File: src/rtl/writeback_regfile.sv
// writeback_regfile
// Write-back stage and architectural register file for the 5-stage MIPS
// pipeline. It picks the write-back value from the MEM/WB buffer and commits
// it to a 32-entry register file. It also serves the two decode-stage read
// ports, with a bypass so that a write in flight is visible in the same cycle.
// The current write is exported to the forwarding unit. A commit counter and
// a record of the last commit are kept for debug and test.

`ifndef WORD
`define WORD [31:0]
`endif

module writeback_regfile #(
    parameter int CNT_W = 32
) (
    input  logic             clk,
    input  logic             reset,
    input  logic             RegWrite_in,
    input  logic             MemtoReg_in,
    input  logic [4:0]       RegDstAddress_in,
    input  logic `WORD       MemReadData_in,
    input  logic `WORD       ALUResult_in,
    input  logic [4:0]       ReadAddr1,
    input  logic [4:0]       ReadAddr2,
    output logic `WORD       ReadData1,
    output logic `WORD       ReadData2,
    output logic             WB_RegWrite,
    output logic [4:0]       WB_Address,
    output logic `WORD       WB_Data,
    output logic [CNT_W-1:0] CommitCount,
    output logic [4:0]       LastAddr,
    output logic `WORD       LastData
);

    // Architectural state
    logic `WORD       r_regs [0:31];
    logic [CNT_W-1:0] r_commitCount;
    logic [4:0]       r_lastAddr;
    logic `WORD       r_lastData;

    // Write-back value and commit qualifier
    logic `WORD w_writeData;
    logic       w_commit;

    // Select the write-back value. A write is a real commit only when it is
    // enabled, does not target $0, and is not being squashed by reset in the
    // same cycle. Reset therefore also disables the bypass path.
    always_comb begin
        w_writeData = ALUResult_in;
        if (MemtoReg_in) begin
            w_writeData = MemReadData_in;
        end
        w_commit = RegWrite_in && (RegDstAddress_in != 5'd0) && !reset;
    end

    // Commit the write into the array, and update the counter and the
    // last-commit record on the same edge. Reset clears everything and wins
    // over a simultaneous write. The counter wraps naturally at 2^CNT_W.
    always_ff @(posedge clk) begin
        if (reset) begin
            for (int i = 0; i < 32; i++) begin
                r_regs[i] <= '0;
            end
            r_commitCount <= '0;
            r_lastAddr    <= '0;
            r_lastData    <= '0;
        end else if (w_commit) begin
            r_regs[RegDstAddress_in] <= w_writeData;
            r_commitCount            <= r_commitCount + CNT_W'(1);
            r_lastAddr               <= RegDstAddress_in;
            r_lastData               <= w_writeData;
        end
    end

    // Read port 1: $0 is hard-wired to zero. Otherwise a committing write to
    // the same register is bypassed, so decode sees it without waiting a cycle.
    always_comb begin
        ReadData1 = r_regs[ReadAddr1];
        if (ReadAddr1 == 5'd0) begin
            ReadData1 = '0;
        end else if (w_commit && (RegDstAddress_in == ReadAddr1)) begin
            ReadData1 = w_writeData;
        end
    end

    // Read port 2: same rules as port 1, evaluated independently
    always_comb begin
        ReadData2 = r_regs[ReadAddr2];
        if (ReadAddr2 == 5'd0) begin
            ReadData2 = '0;
        end else if (w_commit && (RegDstAddress_in == ReadAddr2)) begin
            ReadData2 = w_writeData;
        end
    end

    // Export the current write to the forwarding unit. It also drives the
    // debug view of the committed state.
    always_comb begin
        WB_RegWrite = w_commit;
        WB_Address  = RegDstAddress_in;
        WB_Data     = w_writeData;
        CommitCount = r_commitCount;
        LastAddr    = r_lastAddr;
        LastData    = r_lastData;
    end

endmodule
File: config.mk
export PLATFORM = asap7
export DESIGN_NAME = writeback_regfile
export DESIGN_NICKNAME = d
export VERILOG_FILES = /design/src/rtl/writeback_regfile.sv
export SDC_FILE = /design/constraint.sdc
export NUM_CORES = 2
export LEC_CHECK = 0
export BUFFER_PORTS_ARGS = -buffer_cell BUFx2_ASAP7_75t_R
export CORE_MARGIN = 1.2
export CORE_UTILIZATION = 57
export CORNER = BC
export CTS_CLUSTER_SIZE = 14
export DETAILED_ROUTE_END_ITERATION = 10
export MAX_ROUTING_LAYER = M5
export PLACE_DENSITY = 0.77
export SYNTH_ARGS = -nofsm -noshare
export SYNTH_HDL_FRONTEND = slang
export SYNTH_SLANG_ARGS = --single-unit
File: constraint.sdc
# times in ps, capacitances in fF
create_clock -name clk -period 210 [get_ports clk]
set_input_delay 21 -clock clk [delete_from_list [all_inputs] [get_ports clk]]
set_output_delay 21 -clock clk [all_outputs]
set_load 10 [all_outputs]
After elaboration in Yosys (flattened, before gate mapping):

Memory sizes are Yosys's and may differ from the RTL's.
Index checks and enable logic that the tools add are counted.

* reductions and logical operators: 9
* multiplexer cells: 13
* eq/ne operators: 2
* add/subtract/negate cells: 1

Operator list (number)
* 32-bit 2-to-1 mux: 6
* 32-bit by 1-bit adder with 32-bit output, second input constant: 1
* 32-bit OR reduction: 1
* 5-bit equality test: 2
* 5-bit zero test: 2
* 1-bit 2-to-1 mux: 6
* 5-bit 2-to-1 mux: 1
* 5-bit nonzero test: 1
* 1-bit logical AND: 4
* 1-bit zero test: 1

* bits of input ports: 83
* memories: 1
* flip-flop bits (word level): 69
* memory bits (writable): 1024

Memories
* r_regs: words 32, width 32, read ports 2, clocked after Yosys merged registers in 0, wr ports 32, RTL line 36 `` logic `WORD r_regs [0:31]; ``

Longest topological paths before layout:

* depth in word-level cells: 8
* depth in mapped cells: 11
* mapped depth without buffers: 8

Least setup slack after synthesis:

No wires, ideal clock.

* kind: input -> output
* start point: input port ReadAddr1[0]
* end point: output port ReadData1[30] (netlist bit)
* required time: 189.0 ps
* setup slack: -26.2 ps
* cell stages on the path: 9
* data arrival time: 215.2 ps
* path through: BUFx2 > BUFx3 > BUFx2 > BUFx2 > OA211x2 > OA21x2 > OR4x1 > AO32x1 > OA21x2

RTL lines
* from (decl): RTL line 23 `input logic [4:0] ReadAddr1,`
* to (decl): RTL line 25 `` output logic `WORD ReadData1, ``

==> results by group <==
Outcome
  – Outcome: finished, violations left
  – Failing checks: max-slew violations, negative setup slack

Placed design
  – Cell area after placement: 981 sq um
  – Routability cong.: 0.783
  – DP HPWL: 22400 microns
  – Inst Count DP: 8214
  – Port bufs: 253
  – Worst slack, placed: -78.7 ps

Die
  – Ports: 254
  – DIE HEIGHT: 42.6 microns
  – Die width: 42.6 microns
  – Cell Rows: 148
  – Initial Util: 57.5%
  – Die area: 0.00182 sq mm
  – Core area: 0.00160 sq mm

Drt
  – Wire length per cell: 3.84 microns
  – M3 WL: 15400 microns
  – Final ANT Viol Nets: 0
  – Vias per cell: 9.72
  – DR iter-0 viols: 2837
  – WL final: 32400 microns
  – M2 wire length: 9080 microns
  – M4 wire length: 6660 microns
  – # DRC: 0
  – Vias: 82161
  – DRT Pass-1 Iters: 5

Layout
  – Layout area overhead: 11.3%
  – Core Util, Final: 63.9%
  – Multi-input gate area: 521 sq um
  – Ant. Diodes: 0
  – Cell area after layout: 0.00103 sq mm
  – Leading cell type in the layout, fill and taps excluded: OR3x1
  – Share of cells above drive strength 1: 32.1%
  – Post-Layout Cell Count: 8456
  – # fillers: 7570
  – Final #Nets: 8163
  – Commonest cells after routing, fill and taps aside: OR3x1, DFFHQNx1, OAI21x1
  – Reg area: 309 sq um

Critical path
  – Setup crit end kind: primary output
  – Slowest-stage cell, CP: DFFHQNx1
  – Critical Path Fanout Max: 3
  – WP buf/inv: 1
  – WP data arrival: 287 ps
  – Crit path from: r_regs[31][28]$_SDFFCE_PN0P_
  – Critical-path cell list: NAND2x1 > OA211x2 > OA21x2 > OR4x1 > AO32x1 > OA21x2 > BUFx6f
  – Worst setup endpoint: ReadData1[28]
  – Most frequent CP cell: OA21x2
  – CP Depth: 7
  – R2r setup slk: 4 ps
  – Max incr delay on CP: 47 ps
  – Worst r2r src: CommitCount[2]$_SDFFE_PP0P_
  – WS Path Type: reg -> out
  – Worst endpoint required time: 189 ps
  – Reg2reg end: CommitCount[26]$_SDFFE_PP0P_
  – Gate family responsible for the most delay along the worst path: compound AO/OA/AOI/OAI gates
  – CP startpoint kind: flop
  – R2R depth: 6

CTS
  – Clock slew at reported path FFs: 11 ps
  – Root buffer cell: BUFx8
  – Clock sink count: 1061
  – CTS tree: built
  – H-tree Lvls: 3
  – Clock Path Buffers: 3
  – CTS Buf Count: 85
  – Latest clock arrival within the worst-skew pair: 88 ps

Synthesis
  – Mean post-synth cell area: 0.121 sq um
  – Mapped cell area: 921 sq um
  – Synth Flop Type: DFFHQNx1
  – Post-synth net total: 7723
  – Number of distinct library cells after synthesis: 34
  – Register bit total from synthesis: 1061
  – Yosys warnings: 1
  – Cells after Synth: 7640
  – Sequential cell area fraction in the yosys report: 33.6%
  – Async S/R FF share, synth: 0%

Timing
  – Worst-margin pin slew: 325 ps
  – FMAX: 3240 MHz
  – Worst clock skew: 6.81 ps
  – Post-layout min period: 308 ps
  – Setup TNS: -9296 ps
  – Final WS setup: -98.3 ps
  – RSZ-0062 raised after global routing: yes
  – Final setup viols: 216
  – Final Max Slew Viols: 35
  – Final period utilization: 147%
  – Relative slew margins: -1.66%
  – Final Hold Fails: 0
  – Hold slack: 3.46 ps

Power and ir drop
  – Internal power: 12.8 mW
  – Sequential share of power: 43.2%
  – Logic pwr share: 20.1%
  – P per Cell Area: 17700 mW/mm^2
  – Switching power: 5.26 mW
  – Clock power frac: 36.7%
  – Total power: 18.1 mW
  – Switching part of the total: 29.1%
  – Maximum vdd drop: 9.58 mV
  – Leakage: 710 nW

GRT
  – Grt total ovfl: 0
  – GRT Overall Usage: 26.7%
  – Vias in the first global route: 68504
  – Pin count of the biggest net entering global routing: 132
  – First-pass GRT wire length: 44900 microns

Min path
  – Hold crit path type: in -> reg

Flow run
  – Maxcap violations: 0
worst min path at each step:
stage                                   endpoint  cells after the start                         start
floorplan               LastAddr[4]$_SDFFE_PP0P_                      2           RegDstAddress_in[4]
global placement     r_regs[4][12]$_SDFFCE_PN0P_                      2   r_regs[4][12]$_SDFFCE_PN0P_
detailed placement  r_regs[14][14]$_SDFFCE_PN0P_                      2  r_regs[14][14]$_SDFFCE_PN0P_
CTS                 r_regs[27][28]$_SDFFCE_PN0P_                      5              ALUResult_in[28]
global route            LastData[0]$_SDFFE_PP0P_                      6               ALUResult_in[0]
finish              r_regs[31][28]$_SDFFCE_PN0P_                      5              ALUResult_in[28]
synth_stat cells, types with 2 or more instances:
library cell,n,area [sq um]
AO221x1,128,18.7
BUFx2,849,61.9
OR3x1,1074,94.0
OR5x1,6,0.700
BUFx6f,3,0.437
AO22x1,2,0.262
AND2x2,116,10.1
NOR2x1,213,18.6
AOI211x1,71,12.4
AND3x1,26,2.27
OA21x2,315,32.1
OA211x2,698,81.4
DFFHQNx1,1061,309
BUFx3,35,3.06
OAI21x1,1001,117
INVx1,594,26.0
OR4x1,138,14.1
OR2x2,85,7.44
NAND2x1,752,65.8
AND4x1,10,1.02
AO21x1,362,31.7
XNOR2x1,2,0.350
XNOR2x2,25,4.01
AO32x1,64,7.46
per-layer routing:
layer  share of wire (%)  vias to the layer above  GRT usage, %
M7                     0                        -             -
M6                     0                        0             -
M5                   4.2                        0          4.75
M4                    21                     1217          7.55
M3                    47                     9605          41.7
M2                    28                    43802          46.1
M1                     -                    27537             -
cells by family after synthesis:
logic type / Yosys count / share of synthesized area (%)
AOI/OAI and AO/OA: 2642 / 32.7
and+or+nand+nor: 2427 / 23.4
DFF: 1061 / 33.6
xor gates and xnor gates: 27 / 0.473
buffers and inverters: 1483 / 9.93
registers in the layout, indices dropped and copies added (netlist names):
signal / count
CommitCount: 32
LastAddr: 5
r_regs: 992
LastData: 32
layout make-up:
class | instances | area share (%)
multi-input combinational | 5096 | 50.8
sequential | 1061 | 30.2
timing repair buffer | 1240 | 12.7
clock buffer | 88 | 2.62
inverter | 596 | 2.57
tap | 371 | 1.06
clock inverter | 4 | 0.102
worst register-to-register path: cells and delay by family, from the launching register on:
family	cells	stage delay, ps
flip-flops	1	41
AND/OR/NAND/NOR	5	140
XOR/XNOR	1	17
power by group through the flow:
stage / Sequential [mW] / Clock, mW / Combinational, mW
final: 7.83 / 6.64 / 3.63
after global routing: 7.82 / 6.78 / 3.67
after CTS: 7.83 / 6.56 / 3.54
after detailed placement: 8.05 / 0 / 3.35
after global placement: 8.05 / 0 / 3.34
after floorplan: 8.04 / 0 / 2.64
timing repair:
| item | in CTS | in global routing |
|---|---|---|
| pin swaps | 181 | 103 |
| setup buffers | 8 | 14 |
| gates cloned | 0 | 1 |
| endpoints found under the hold margin | 314 | 1 |
| hold buffers | 126 | 1 |
| resized for setup | 216 | 10 |
| setup endpoints to repair | 74 | 73 |
(Power assumes the default switching activity.)
